==> config.mk <==
export PLATFORM = asap7
export DESIGN_NAME = booth_divider
export DESIGN_NICKNAME = d
export VERILOG_FILES = /design/src/rtl/booth_divider.sv
export SDC_FILE = /design/constraint.sdc
export NUM_CORES = 1
export LEC_CHECK = 0
export ABC_AREA = 1
export BUFFER_PORTS_ARGS = -buffer_cell BUFx2_ASAP7_75t_R
export CAP_MARGIN = 20
export CELL_PAD_IN_SITES_DETAIL_PLACEMENT = 1
export CELL_PAD_IN_SITES_GLOBAL_PLACEMENT = 1
export CORE_MARGIN = 1
export CORE_UTILIZATION = 51
export CORNER = TC
export CTS_CLUSTER_SIZE = 14
export DETAILED_ROUTE_END_ITERATION = 8
export GPL_ROUTABILITY_DRIVEN = 0
export GPL_TIMING_DRIVEN = 0
export PLACE_DENSITY = 0.82
export SYNTH_ARGS = -nofsm -noshare
export SYNTH_HDL_FRONTEND = slang
export SYNTH_SLANG_ARGS = --single-unit
==> constraint.sdc <==
# times in ps, capacitances in fF
create_clock -name clock -period 900 [get_ports clock]
set_clock_uncertainty 20 [all_clocks]
set_input_delay 45 -clock clock [delete_from_list [all_inputs] [get_ports clock]]
set_output_delay 45 -clock clock [all_outputs]
set_load 5 [all_outputs]
==> src/rtl/booth_divider.sv <==
// booth_divider: sequential radix-2 restoring divider with sign fix-up.
// Define DIV_SIGNED_EN for two's-complement operands; undefined gives unsigned operation.
module booth_divider #(
  parameter int unsigned WIDTH = 4
) (
  input  logic             clock,
  input  logic             reset,
  input  logic             enable,
  input  logic [WIDTH-1:0] dvd,
  input  logic [WIDTH-1:0] dvr,
  output logic [WIDTH-1:0] quo,
  output logic [WIDTH-1:0] rem,
  output logic             busy,
  output logic             done,
  output logic             dbz,
  output logic             ovf
);

`ifdef DIV_SIGNED_EN
  localparam bit SIGNED_EN = 1'b1;
`else
  localparam bit SIGNED_EN = 1'b0;
`endif

  localparam int unsigned CNT_W = $clog2(WIDTH + 1);
  localparam logic [WIDTH-1:0] MIN_VAL = {1'b1, {(WIDTH-1){1'b0}}};

  typedef enum logic [2:0] {S_IDLE, S_LOAD, S_CALC, S_FIX, S_DONE} state_t;

  state_t           state_q, state_nxt;
  logic [WIDTH-1:0] a_q, a_nxt;
  logic [WIDTH-1:0] b_q, b_nxt;
  logic [WIDTH-1:0] magb_q, magb_nxt;
  // The remainder is always below the divisor, so its top (WIDTH+1-th) bit is always 0 and not stored.
  logic [WIDTH-1:0] prem_q, prem_nxt;
  logic [WIDTH-1:0] qsr_q, qsr_nxt;
  logic [CNT_W-1:0] cnt_q, cnt_nxt;
  logic             negq_q, negq_nxt;
  logic             negr_q, negr_nxt;
  logic [WIDTH-1:0] quo_nxt, rem_nxt;
  logic             busy_nxt, done_nxt, dbz_nxt, ovf_nxt;

  logic             sign_a, sign_b;
  logic [WIDTH-1:0] mag_a, mag_b;
  logic [WIDTH:0]   shifted, trial;

  // Operand magnitudes; the most negative value maps onto itself, read as unsigned.
  assign sign_a  = SIGNED_EN & a_q[WIDTH-1];
  assign sign_b  = SIGNED_EN & b_q[WIDTH-1];
  assign mag_a   = sign_a ? WIDTH'(-a_q) : a_q;
  assign mag_b   = sign_b ? WIDTH'(-b_q) : b_q;

  // One restoring step: shift {remainder, quotient} left, then trial-subtract the divisor.
  assign shifted = {prem_q, qsr_q[WIDTH-1]};
  assign trial   = shifted - {1'b0, magb_q};

  // State and datapath registers.
  always_ff @(posedge clock or posedge reset) begin
    if (reset) begin
      state_q <= S_IDLE;
      a_q     <= '0;
      b_q     <= '0;
      magb_q  <= '0;
      prem_q  <= '0;
      qsr_q   <= '0;
      cnt_q   <= '0;
      negq_q  <= 1'b0;
      negr_q  <= 1'b0;
      quo     <= '0;
      rem     <= '0;
      busy    <= 1'b0;
      done    <= 1'b0;
      dbz     <= 1'b0;
      ovf     <= 1'b0;
    end else begin
      state_q <= state_nxt;
      a_q     <= a_nxt;
      b_q     <= b_nxt;
      magb_q  <= magb_nxt;
      prem_q  <= prem_nxt;
      qsr_q   <= qsr_nxt;
      cnt_q   <= cnt_nxt;
      negq_q  <= negq_nxt;
      negr_q  <= negr_nxt;
      quo     <= quo_nxt;
      rem     <= rem_nxt;
      busy    <= busy_nxt;
      done    <= done_nxt;
      dbz     <= dbz_nxt;
      ovf     <= ovf_nxt;
    end
  end

  // Next-state and next-datapath logic.
  always_comb begin
    state_nxt = state_q;
    a_nxt     = a_q;
    b_nxt     = b_q;
    magb_nxt  = magb_q;
    prem_nxt  = prem_q;
    qsr_nxt   = qsr_q;
    cnt_nxt   = cnt_q;
    negq_nxt  = negq_q;
    negr_nxt  = negr_q;
    quo_nxt   = quo;
    rem_nxt   = rem;
    dbz_nxt   = dbz;
    ovf_nxt   = ovf;

    case (state_q)
      S_IDLE: begin
        if (enable) begin
          a_nxt     = dvd;
          b_nxt     = dvr;
          dbz_nxt   = 1'b0;
          ovf_nxt   = 1'b0;
          state_nxt = S_LOAD;
        end
      end
      S_LOAD: begin
        negq_nxt = sign_a ^ sign_b;
        negr_nxt = sign_a;
        if (b_q == '0) begin
          quo_nxt   = '1;
          rem_nxt   = a_q;
          dbz_nxt   = 1'b1;
          state_nxt = S_DONE;
        end else begin
          prem_nxt  = '0;
          qsr_nxt   = mag_a;
          magb_nxt  = mag_b;
          cnt_nxt   = CNT_W'(WIDTH);
          state_nxt = S_CALC;
        end
      end
      S_CALC: begin
        if (!trial[WIDTH]) begin
          prem_nxt = trial[WIDTH-1:0];
          qsr_nxt  = {qsr_q[WIDTH-2:0], 1'b1};
        end else begin
          prem_nxt = shifted[WIDTH-1:0];
          qsr_nxt  = {qsr_q[WIDTH-2:0], 1'b0};
        end
        cnt_nxt = cnt_q - 1'b1;
        if (cnt_q == CNT_W'(1)) begin
          state_nxt = S_FIX;
        end
      end
      S_FIX: begin
        quo_nxt   = negq_q ? WIDTH'(-qsr_q) : qsr_q;
        rem_nxt   = negr_q ? WIDTH'(-prem_q) : prem_q;
        ovf_nxt   = SIGNED_EN & (a_q == MIN_VAL) & (b_q == '1);
        state_nxt = S_DONE;
      end
      S_DONE: begin
        if (!enable) begin
          state_nxt = S_IDLE;
        end
      end
      default: state_nxt = S_IDLE;
    endcase

    busy_nxt = (state_nxt == S_LOAD) || (state_nxt == S_CALC) || (state_nxt == S_FIX);
    done_nxt = (state_nxt == S_DONE);
  end

endmodule

==> results.tsv, run 1 <==
stage	metric	value	unit
sta	Final setup viols	0	
yosys	ys async rst share	1.00	
final_layout	register area	13.6	µm²
die	Die H	9.38	µm
die	starting density of the core	0.519	
sta	setup tns final	0	ps
final_layout	footprint of the multi-input gates	11.7	µm²
placement	port buffer count	21	
route	# DRC	0	
yosys	sequential fraction of the synthesis area	0.492	
critical_path	arrival time at the worst endpoint	357	ps
hold_path	hold crit path type	input port to flop	
pwr	LEAKAGE	21.1	nW
sta	part of the cycle the worst path needs	0.380	
clock_tree	CTS Buffer Depth	2	
yosys	most frequent cell after synthesis	DFFASRHQNx1	
sta	Slew Limit Fails	0	
sta	final hold violation count	0	
sta	RSZ-0062 raised after global routing	no	
final_layout	ant diodes	0	
critical_path	Crit Path Max Fanout	5	
die	Site Rows	27	
die	width of the die	9.38	µm
die	Die ar.	87.9	µm²
yosys	Post-synth top flop	DFFASRHQNx1	
final_layout	fillcell total	418	
final_layout	fraction of layout cells with a size suffix above 1	0.243	
pwr	Combinational Power Share	0.566	
final_layout	Layout Area Growth over Synthesis	21.6	%
yosys	Synth top area share	0.492	
yosys	#FFs+latches synth	36	
pwr	Clk pwr share	0.093	
sta	Min Hold Slack	4.19	ps
route	drt first-iter violations	21	
pwr	Pwr Density	8590	mW/mm²
critical_path	Crit Path Class	flop to flop	
sta	Final min period	342	ps
yosys	cell area after synthesis	27.8	µm²
sta	normalized max-slew margin	0.0669	
sta	Max Clk Rate	2920	MHz
critical_path	Worst R2R End	prem_q[3]	
route	Avg Vias per Cell	5.62	
yosys	area leader, netlist	DFFASRHQNx1	
die	IO Count	23	
yosys	Synth Instances	194	
placement	DP HPWL	403	µm
yosys	Ys Warns	1	
pwr	Sequential Power Share	0.341	
route	antenna-violating nets left	0	
route	DR vias	1803	
global_routing	total track usage	0.0780	
hold_path	Worst Hold Launch	dvr[1]	
pwr	switching power	0.000134	W
global_routing	vias in the first global route	1811	
pwr	Net Sw Frac	0.462	
critical_path	R2R Path Start	qsr_q[3]	
yosys	Mean Syn Cell Area	0.143	µm²
route	DRT Pass-1 Iters	3	
route	drt wl/cell	1.63	µm
global_routing	largest net degree at the start of global routing	37	
critical_path	CP startpoint kind	flop	
global_routing	global-route wire length before repair	851	µm
clock_tree	post-cts sizing count	0	
run_status	status	finished, final reports clean	
pwr	Worst VDD drop	1.56	mV
clock_tree	Worst-path clk slew	34	ps
clock_tree	clk sinks	36	
pwr	Cell Int Power	0.000156	W
global_routing	GRT Residual Overflow	0	
clock_tree	CTS tree	done	
clock_tree	clock root buffer	BUFx2	
hold_path	Worst Hold Path Cells	3	
yosys	synth cell count leaders	DFFASRHQNx1, INVx1, NOR2x1	
critical_path	CP required	915	ps
clock_tree	Inserted Clock Buffers	5	
run	MaxCap Viol Count	0	
hold_path	Hold EP	b_q[1]	
die	Core Area	53.5	µm²
yosys	main area contributors after synthesis	DFFASRHQNx1, NOR2x1, AO21x1, NAND2x1, OAI21x1	
critical_path	Reg2Reg Depth	11	
route	final WL	522	µm
clock_tree	H-tree depth	2	
clock_tree	clock latency on the worst-skew pair	52	ps
critical_path	r2r setup slk	558	ps
critical_path	crit end category	flop	
sta	Worst-Margin Slew	299	ps
yosys	unique cell type count in the Yosys netlist	31	
final_layout	fin nets	279	
[worst max path at each step]
stage | cells after the start | end | slack, ps | startpoint
floorplan | 11 | prem_q[3] | 583 | qsr_q[3]
detailed placement | 11 | prem_q[3] | 559 | qsr_q[3]
global route | 11 | prem_q[3] | 547 | magb_q[0]
global placement | 11 | prem_q[3] | 563 | qsr_q[3]
CTS | 11 | prem_q[3] | 558 | qsr_q[3]
finish | 11 | prem_q[3] | 558 | qsr_q[3]
[state kept, by name, indices dropped and copies added, names as in the netlist, 3 cells and up]
name and flops:
magb_q 4, quo 4, a_q 4, prem_q 4
qsr_q 4, rem 4, cnt_q 3, b_q 4
[cell type report]
| class | instances | area share |
|---|---|---|
| clock buffer | 7 | 0.0181 |
| sequential | 36 | 0.404 |
| tie | 37 | 0.0479 |
| multi-input combinational | 115 | 0.347 |
| inverter | 34 | 0.0488 |
| timing repair buffer | 30 | 0.0648 |
| clock inverter | 1 | 0.00259 |
| buffer | 7 | 0.0199 |
| tap | 54 | 0.0467 |
[cell families after synthesis]
| group | count (synthesis) | share of synthesized area |
|---|---|---|
| flops | 36 | 0.492 |
| fa+ha+maj | 2 | 0.0147 |
| buf+inv | 41 | 0.0835 |
| compound gates | 51 | 0.199 |
| other cells | 2 | 0.00315 |
| xor+xnor | 2 | 0.0116 |
| simple gates | 60 | 0.197 |
[repair_timing]
action,CTS,global route
endpoints found under the hold margin,8,1
setup buffers,0,0
hold buffers,8,1
[cells in the final DEF, fill, tap and decap left out, drive strengths merged]
cell type   n
AO221       1
AO22        3
NOR2       24
AND3        3
FA          2
INV        35
DFFASRHQN  36
BUF        44
AOI21       8
AND2        7
TIELO       1
AND4        1
AOI22       4
OR3         4
NAND2      21
XNOR2       1
XOR2        1
TIEHI      36
AO21       23
OAI21      12
[per-stage QoR]
stage | cells | utilization | cell area, µm² | worst slack (ps) | power (W)
floorplan | 229 | - | 29.3 | 583 | 0.000240
global placement | 304 | 0.605 | 32.4 | 563 | 0.000261
detailed placement | 304 | 0.605 | 32.4 | 559 | 0.000265
CTS | 320 | 0.629 | 33.7 | 558 | 0.000291
global route | 321 | 0.630 | 33.8 | 547 | 0.000301
finish | 321 | 0.630 | 33.8 | 558 | 0.000290
[worst max-delay path, stage by stage (launching register included)]
cell and delay (ps):
DFFASRHQNx1 59, BUFx2 31, NAND2x1 15, FAx1 32, INVx1 31, NAND2x1 20
NAND2x1 13, OAI21x1 19, NAND2x1 21, NAND2x1 30, NOR2x1 18, OAI21x1 15
[per-layer routing]
metal	track usage	up-vias	wire length [µm]
M7	0	-	0
M6	0	0	0
M3	0.177	75	291
M1	-	710	-
M5	0.0191	0	8
M4	0.0300	12	42
M2	0.151	1006	181
[power groups by stage]
stage / sequential (W) / combinational, W / clock, W
floorplan: 0.0000973 / 0.000143 / 0
global placement: 0.000100 / 0.000161 / 0
detailed placement: 0.000101 / 0.000164 / 0
CTS: 0.0000991 / 0.000165 / 0.0000269
global route: 0.000101 / 0.000172 / 0.0000285
finish: 0.0000990 / 0.000164 / 0.0000268
Note: power is estimated with default switching activity, not from simulation.
==> run 2: changes to the inputs <==
--- a/config.mk
+++ b/config.mk
@@ -11,13 +11,13 @@
 export CELL_PAD_IN_SITES_DETAIL_PLACEMENT = 1
 export CELL_PAD_IN_SITES_GLOBAL_PLACEMENT = 1
 export CORE_MARGIN = 1
-export CORE_UTILIZATION = 51
+export CORE_UTILIZATION = 43
 export CORNER = TC
 export CTS_CLUSTER_SIZE = 14
 export DETAILED_ROUTE_END_ITERATION = 8
 export GPL_ROUTABILITY_DRIVEN = 0
 export GPL_TIMING_DRIVEN = 0
-export PLACE_DENSITY = 0.82
+export PLACE_DENSITY = 0.74
 export SYNTH_ARGS = -nofsm -noshare
 export SYNTH_HDL_FRONTEND = slang
 export SYNTH_SLANG_ARGS = --single-unit
==> constraint.sdc (replaced) <==
# times in ps, capacitances in fF
create_clock -name clock -period 314 [get_ports clock]
set_clock_uncertainty 20 [all_clocks]
set_input_delay 15.7 -clock clock [delete_from_list [all_inputs] [get_ports clock]]
set_output_delay 15.7 -clock clock [all_outputs]
set_load 5 [all_outputs]
==> results.tsv, run 2 (same netlist as run 1, synthesis figures left out) <==
stage	metric	value	unit
run_status	status	finished with violations	
run_status	violated checks	setup timing	
placement	port buffer count	21	
final_layout	ant diodes	0	
critical_path	slowest stage cell, crit path	DFFASRHQNx1	
route	DR vias	1929	
route	drt first-iter violations	28	
final_layout	fin nets	313	
global_routing	M3 Use GR	0.160	
route	final WL	537	µm
clock_tree	Worst-path clk slew	33	ps
clock_tree	clk sinks	36	
hold_path	Worst Hold Path Cells	6	
sta	Worst-Margin Slew	102	ps
route	# DRC	0	
critical_path	Crit Path Max Fanout	3	
run	MaxCap Viol Count	0	
global_routing	M4 GRT Util	0.0261	
global_routing	global-route wire length before repair	875	µm
die	Die H	10.0	µm
critical_path	arrival time at the worst endpoint	337	ps
global_routing	vias in the first global route	1938	
die	Die ar.	101	µm²
clock_tree	clock root buffer	BUFx2	
final_layout	fraction of layout cells with a size suffix above 1	0.337	
sta	normalized max-slew margin	0.681	
sta	final worst setup slack	-8.73	ps
placement	DP HPWL	375	µm
route	antenna-violating nets left	0	
final_layout	commonest cells after routing, fill and taps aside	BUFx2, DFFASRHQNx1, TIEHIx1	
critical_path	CP most frequent cell	NAND2x1	
pwr	Worst VDD drop	4.08	mV
clock_tree	Inserted Clock Buffers	5	
hold_path	Worst Hold Launch	enable	
global_routing	total track usage	0.0691	
sta	RSZ-0062 raised after global routing	yes	
clock_tree	CTS tree	done	
critical_path	R2R Path Start	magb_q[0]	
hold_path	Hold EP	done	
die	Site Rows	29	
sta	Min Hold Slack	7.98	ps
sta	final hold violation count	0	
die	IO Count	23	
route	DRT Pass-1 Iters	4	
route	drt wl/cell	1.50	µm
die	Core Area	62.6	µm²
pwr	Pwr Density	24300	mW/mm²
sta	part of the cycle the worst path needs	1.03	
critical_path	CP required	328	ps
sta	Final min period	323	ps
global_routing	largest net degree at the start of global routing	37	
clock_tree	clock latency on the worst-skew pair	53	ps
placement	post-placement cell count	308	
sta	Slew Limit Fails	0	
critical_path	r2r setup slk	-9	ps
critical_path	Crit Path Class	flop to flop	
final_layout	final non-filler cell total	358	
die	width of the die	10.0	µm
final_layout	commonest non-fill, non-tap cell in the layout	BUFx2	
sta	Max Clk Rate	3100	MHz
clock_tree	H-tree depth	2	
die	starting density of the core	0.444	
critical_path	critical path cell sequence	INVx2, NAND2x2, FAx1, INVx1, NAND2x1, NAND2x1, OAI21x1, NAND2x1, BUFx3, AOI21x1, NOR2x1, OAI21x1	
clock_tree	CTS Buffer Depth	2	
hold_path	hold crit path type	input port to flop	
global_routing	GRT Residual Overflow	0	
final_layout	Layout Area Growth over Synthesis	32.2	%
critical_path	CP startpoint kind	flop	
global_routing	most used routing layer	M3	
critical_path	Reg2Reg Depth	12	
global_routing	M2 GRT Util	0.130	
critical_path	slowest cell delay on critical path	71	ps
route	Avg Vias per Cell	5.39	
critical_path	Worst R2R End	prem_q[0]	
sta	Final setup viols	5	
pwr	LEAKAGE	24.3	nW
critical_path	crit end category	flop	
final_layout	fillcell total	487	
[run 2: cell types whose count changed in the layout (fill, tap and decap cells not counted)]
cell | previous run | this run
NAND2x2 | 1 | 2
BUFx3 | 1 | 13
BUFx2 | 40 | 60
INVx4 | 2 | 1
INVx2 | 1 | 3
INVx1 | 30 | 28
BUFx10 | 0 | 1
BUFx6f | 2 | 4
NAND2x1 | 20 | 19
BUFx8 | 1 | 0
[run 2: per-stage QoR]
| step | total power, W | TNS [ps] | instance area (µm²) | util | setup WS (ps) |
|---|---|---|---|---|---|
| CTS | 0.000883 | -53.4 | 35.8 | 0.572 | -15.4 |
| finish | 0.000893 | -27.4 | 36.7 | 0.586 | -8.73 |
| detailed placement | 0.000755 | -75.0 | 32.5 | 0.520 | -24.2 |
| global placement | 0.000749 | -61.2 | 32.5 | 0.520 | -21.8 |
| floorplan | 0.000688 | -1.12 | 29.3 | - | -1.12 |
| global route | 0.000930 | -99.9 | 36.7 | 0.586 | -24.1 |
[run 2: where the power goes]
| part | total, W | internal, W | switching [W] |
|---|---|---|---|
| Combinational | 0.000533 | 0.000239 | 0.000294 |
| Clock | 0.0000758 | 0.0000326 | 0.0000432 |
| Sequential | 0.000284 | 0.000226 | 0.0000576 |
| Total | 0.000893 | 0.000498 | 0.000395 |
[run 2: metal layers]
metal | part of all wire | wire, µm | vias up
M1 | - | - | 777
M7 | 0 | 0 | -
M2 | 0.36 | 191 | 1070
M6 | 0 | 0 | 0
M4 | 0.067 | 36 | 15
M5 | 0.017 | 9 | 0
M3 | 0.56 | 301 | 67
[run 2: how the worst max path moves through the flow]
stage / startpoint / end / slack (ps)
floorplan: magb_q[0] / prem_q[3] / -1
finish: magb_q[0] / prem_q[0] / -9
detailed placement: magb_q[0] / prem_q[3] / -24
global placement: magb_q[0] / prem_q[3] / -22
CTS: magb_q[0] / qsr_q[0] / -15
global route: magb_q[0] / prem_q[0] / -24
[run 2: what timing repair did]
action,4_1_cts,5_1_grt
hold buffers,26,4
pin swaps,9,4
setup endpoints to repair,5,5
hold endpoints to repair,9,11
setup buffers,8,3
resized for setup,1,2
cloned,0,0
[run 2: area by class of cell]
class | count | area, µm² | share of cell area
inverters | 34 | 1.68 | 0.0457
repair buffers | 64 | 4.97 | 0.135
clock buffers | 7 | 0.642 | 0.0175
multi-input cells | 115 | 11.8 | 0.321
well taps | 58 | 1.69 | 0.0461
plain buffers | 7 | 0.685 | 0.0187
flip-flops and latches | 36 | 13.6 | 0.372
tie cells | 37 | 1.62 | 0.0441
[run 2: critical path: cells and delay by family, from the launching register on]
family | cells | cell delay (ps)
buf+inv | 3 | 67
flops | 1 | 71
compound gates | 3 | 44
fa+ha+maj | 1 | 28
simple gates | 5 | 73
==> run 3: changes to the inputs <==
--- a/config.mk
+++ b/config.mk
@@ -18,6 +18,7 @@
 export GPL_ROUTABILITY_DRIVEN = 0
 export GPL_TIMING_DRIVEN = 0
 export PLACE_DENSITY = 0.74
+export SETUP_SLACK_MARGIN = 15.0
 export SYNTH_ARGS = -nofsm -noshare
 export SYNTH_HDL_FRONTEND = slang
 export SYNTH_SLANG_ARGS = --single-unit
==> results.tsv, run 3 (same netlist as run 1, synthesis figures left out) <==
stage	metric	value	unit
critical_path	CP required	329	ps
global_routing	vias in the first global route	1881	
placement	DP HPWL	359	µm
route	antenna-violating nets left	0	
final_layout	ant diodes	0	
critical_path	slowest stage cell, crit path	DFFASRHQNx1	
critical_path	Crit Path Class	flop to flop	
final_layout	final non-filler cell total	356	
route	Avg Vias per Cell	5.37	
critical_path	crit-path leading delay family	buffers and inverters	
final_layout	fillcell total	476	
die	Die H	10.0	µm
final_layout	commonest cells after routing, fill and taps aside	BUFx2, DFFASRHQNx1, TIEHIx1	
global_routing	global-route wire length before repair	830	µm
route	drt first-iter violations	35	
sta	part of the cycle the worst path needs	1.02	
route	drt wl/cell	1.43	µm
critical_path	critical path cell sequence	INVx2, NAND2x2, FAx1, INVx1, BUFx3, AOI22x1, AOI21x1, NAND2x1, BUFx6f, AOI21x1, NOR2x1, OAI21x1	
run_status	status	finished with violations	
clock_tree	CTS tree	done	
hold_path	hold crit path type	input port to flop	
sta	Final setup viols	5	
sta	normalized max-slew margin	0.811	
placement	post-placement cell count	308	
global_routing	largest net degree at the start of global routing	37	
die	width of the die	10.0	µm
placement	port buffer count	21	
clock_tree	clock root buffer	BUFx2	
critical_path	CP startpoint kind	flop	
route	DR vias	1912	
sta	RSZ-0062 raised after global routing	yes	
final_layout	footprint of the multi-input gates	11.8	µm²
sta	setup tns final	-27.1	ps
clock_tree	H-tree depth	2	
clock_tree	Worst-path clk slew	38	ps
clock_tree	clock latency on the worst-skew pair	55	ps
pwr	Worst VDD drop	4.28	mV
placement	post-place setup slack	-25.2	ps
critical_path	CP most frequent cell	AOI21x1	
global_routing	total track usage	0.0655	
clock_tree	clk sinks	36	
route	DRT Pass-1 Iters	3	
sta	Worst-Margin Slew	60.6	ps
global_routing	GRT Residual Overflow	0	
pwr	Pwr Density	24000	mW/mm²
final_layout	register area	13.6	µm²
die	starting density of the core	0.444	
pwr	LEAKAGE	24.7	nW
critical_path	arrival time at the worst endpoint	336	ps
die	IO Count	23	
die	Die ar.	101	µm²
critical_path	slowest cell delay on critical path	71	ps
sta	final hold violation count	0	
run_status	violated checks	setup timing	
die	Core Area	62.6	µm²
critical_path	critical path buffer and inverter count	4	
clock_tree	CTS Buffer Depth	2	
clock_tree	Inserted Clock Buffers	5	
sta	Slew Limit Fails	0	
route	final WL	510	µm
final_layout	fin nets	310	
final_layout	fraction of layout cells with a size suffix above 1	0.336	
critical_path	crit end category	flop	
run	MaxCap Viol Count	0	
critical_path	Crit Path Max Fanout	2	
route	# DRC	0	
sta	final worst setup slack	-7.51	ps
sta	Final min period	322	ps
final_layout	commonest non-fill, non-tap cell in the layout	BUFx2	
final_layout	Layout Area Growth over Synthesis	32.7	%
die	Site Rows	29	
sta	Max Clk Rate	3110	MHz
-- run 3: repair_timing --
item,CTS,global route
hold buffers,26,4
pin swaps,9,3
setup endpoints to repair,5,7
endpoints found under the hold margin,9,22
resized for setup,3,1
setup buffers,7,1
-- run 3: path summary, 6_finish.rpt --
path	startpoint	endpoint	slack (ps)	cells past startpoint
worst min-delay path	dvd[2]	a_q[2]	5	5
max in group asynchronous	reset	magb_q[2]	208	7
worst max-delay path	magb_q[0]	prem_q[0]	-8	12
min in group asynchronous	reset	state_q[1]	11	6
worst min register to register	quo[2]	quo[2]	35	1
worst max register to register	magb_q[0]	prem_q[0]	-8	12
-- run 3: report_power, final --
group	internal, W	total [W]	switching [W]
Clock	0.0000448	0.0000934	0.0000486
Combinational	0.000220	0.000510	0.000290
Sequential	0.000226	0.000281	0.0000556
-- run 3: final cells by class --
cell class              instances  share of cell area
flip-flops and latches         36               0.370
multi-input cells             115               0.321
repair buffers                 61               0.131
well taps                      58              0.0459
inverters                      34              0.0455
tie cells                      37              0.0439
clock buffers                   7              0.0210
plain buffers                   7              0.0186
clock inverters                 1             0.00277
-- run 3: layer usage --
metal | vias to the layer above | global-route usage | wire length (µm)
M4 | 16 | 0.0257 | 36
M7 | - | 0 | 0
M2 | 1069 | 0.129 | 186
M1 | 772 | - | -
M3 | 55 | 0.144 | 274
M5 | 0 | 0.0179 | 13
M6 | 0 | 0 | 0
-- run 3: stage by stage --
step	util	instance area, µm²	hold slack, ps	power (W)
after global placement	0.520	32.5	20.2	0.000750
after global routing	0.589	36.8	3.25	0.000920
final	0.589	36.8	5.02	0.000885
after CTS	0.576	36.1	1.51	0.000882
after detailed placement	0.520	32.5	20.7	0.000755
after floorplan	-	29.3	3.61	0.000688
-- run 3: tightest hold or removal path: stages --
cell    delay [ps]
BUFx2           15
BUFx2           17
BUFx2           17
AO21x1          19
BUFx2           17
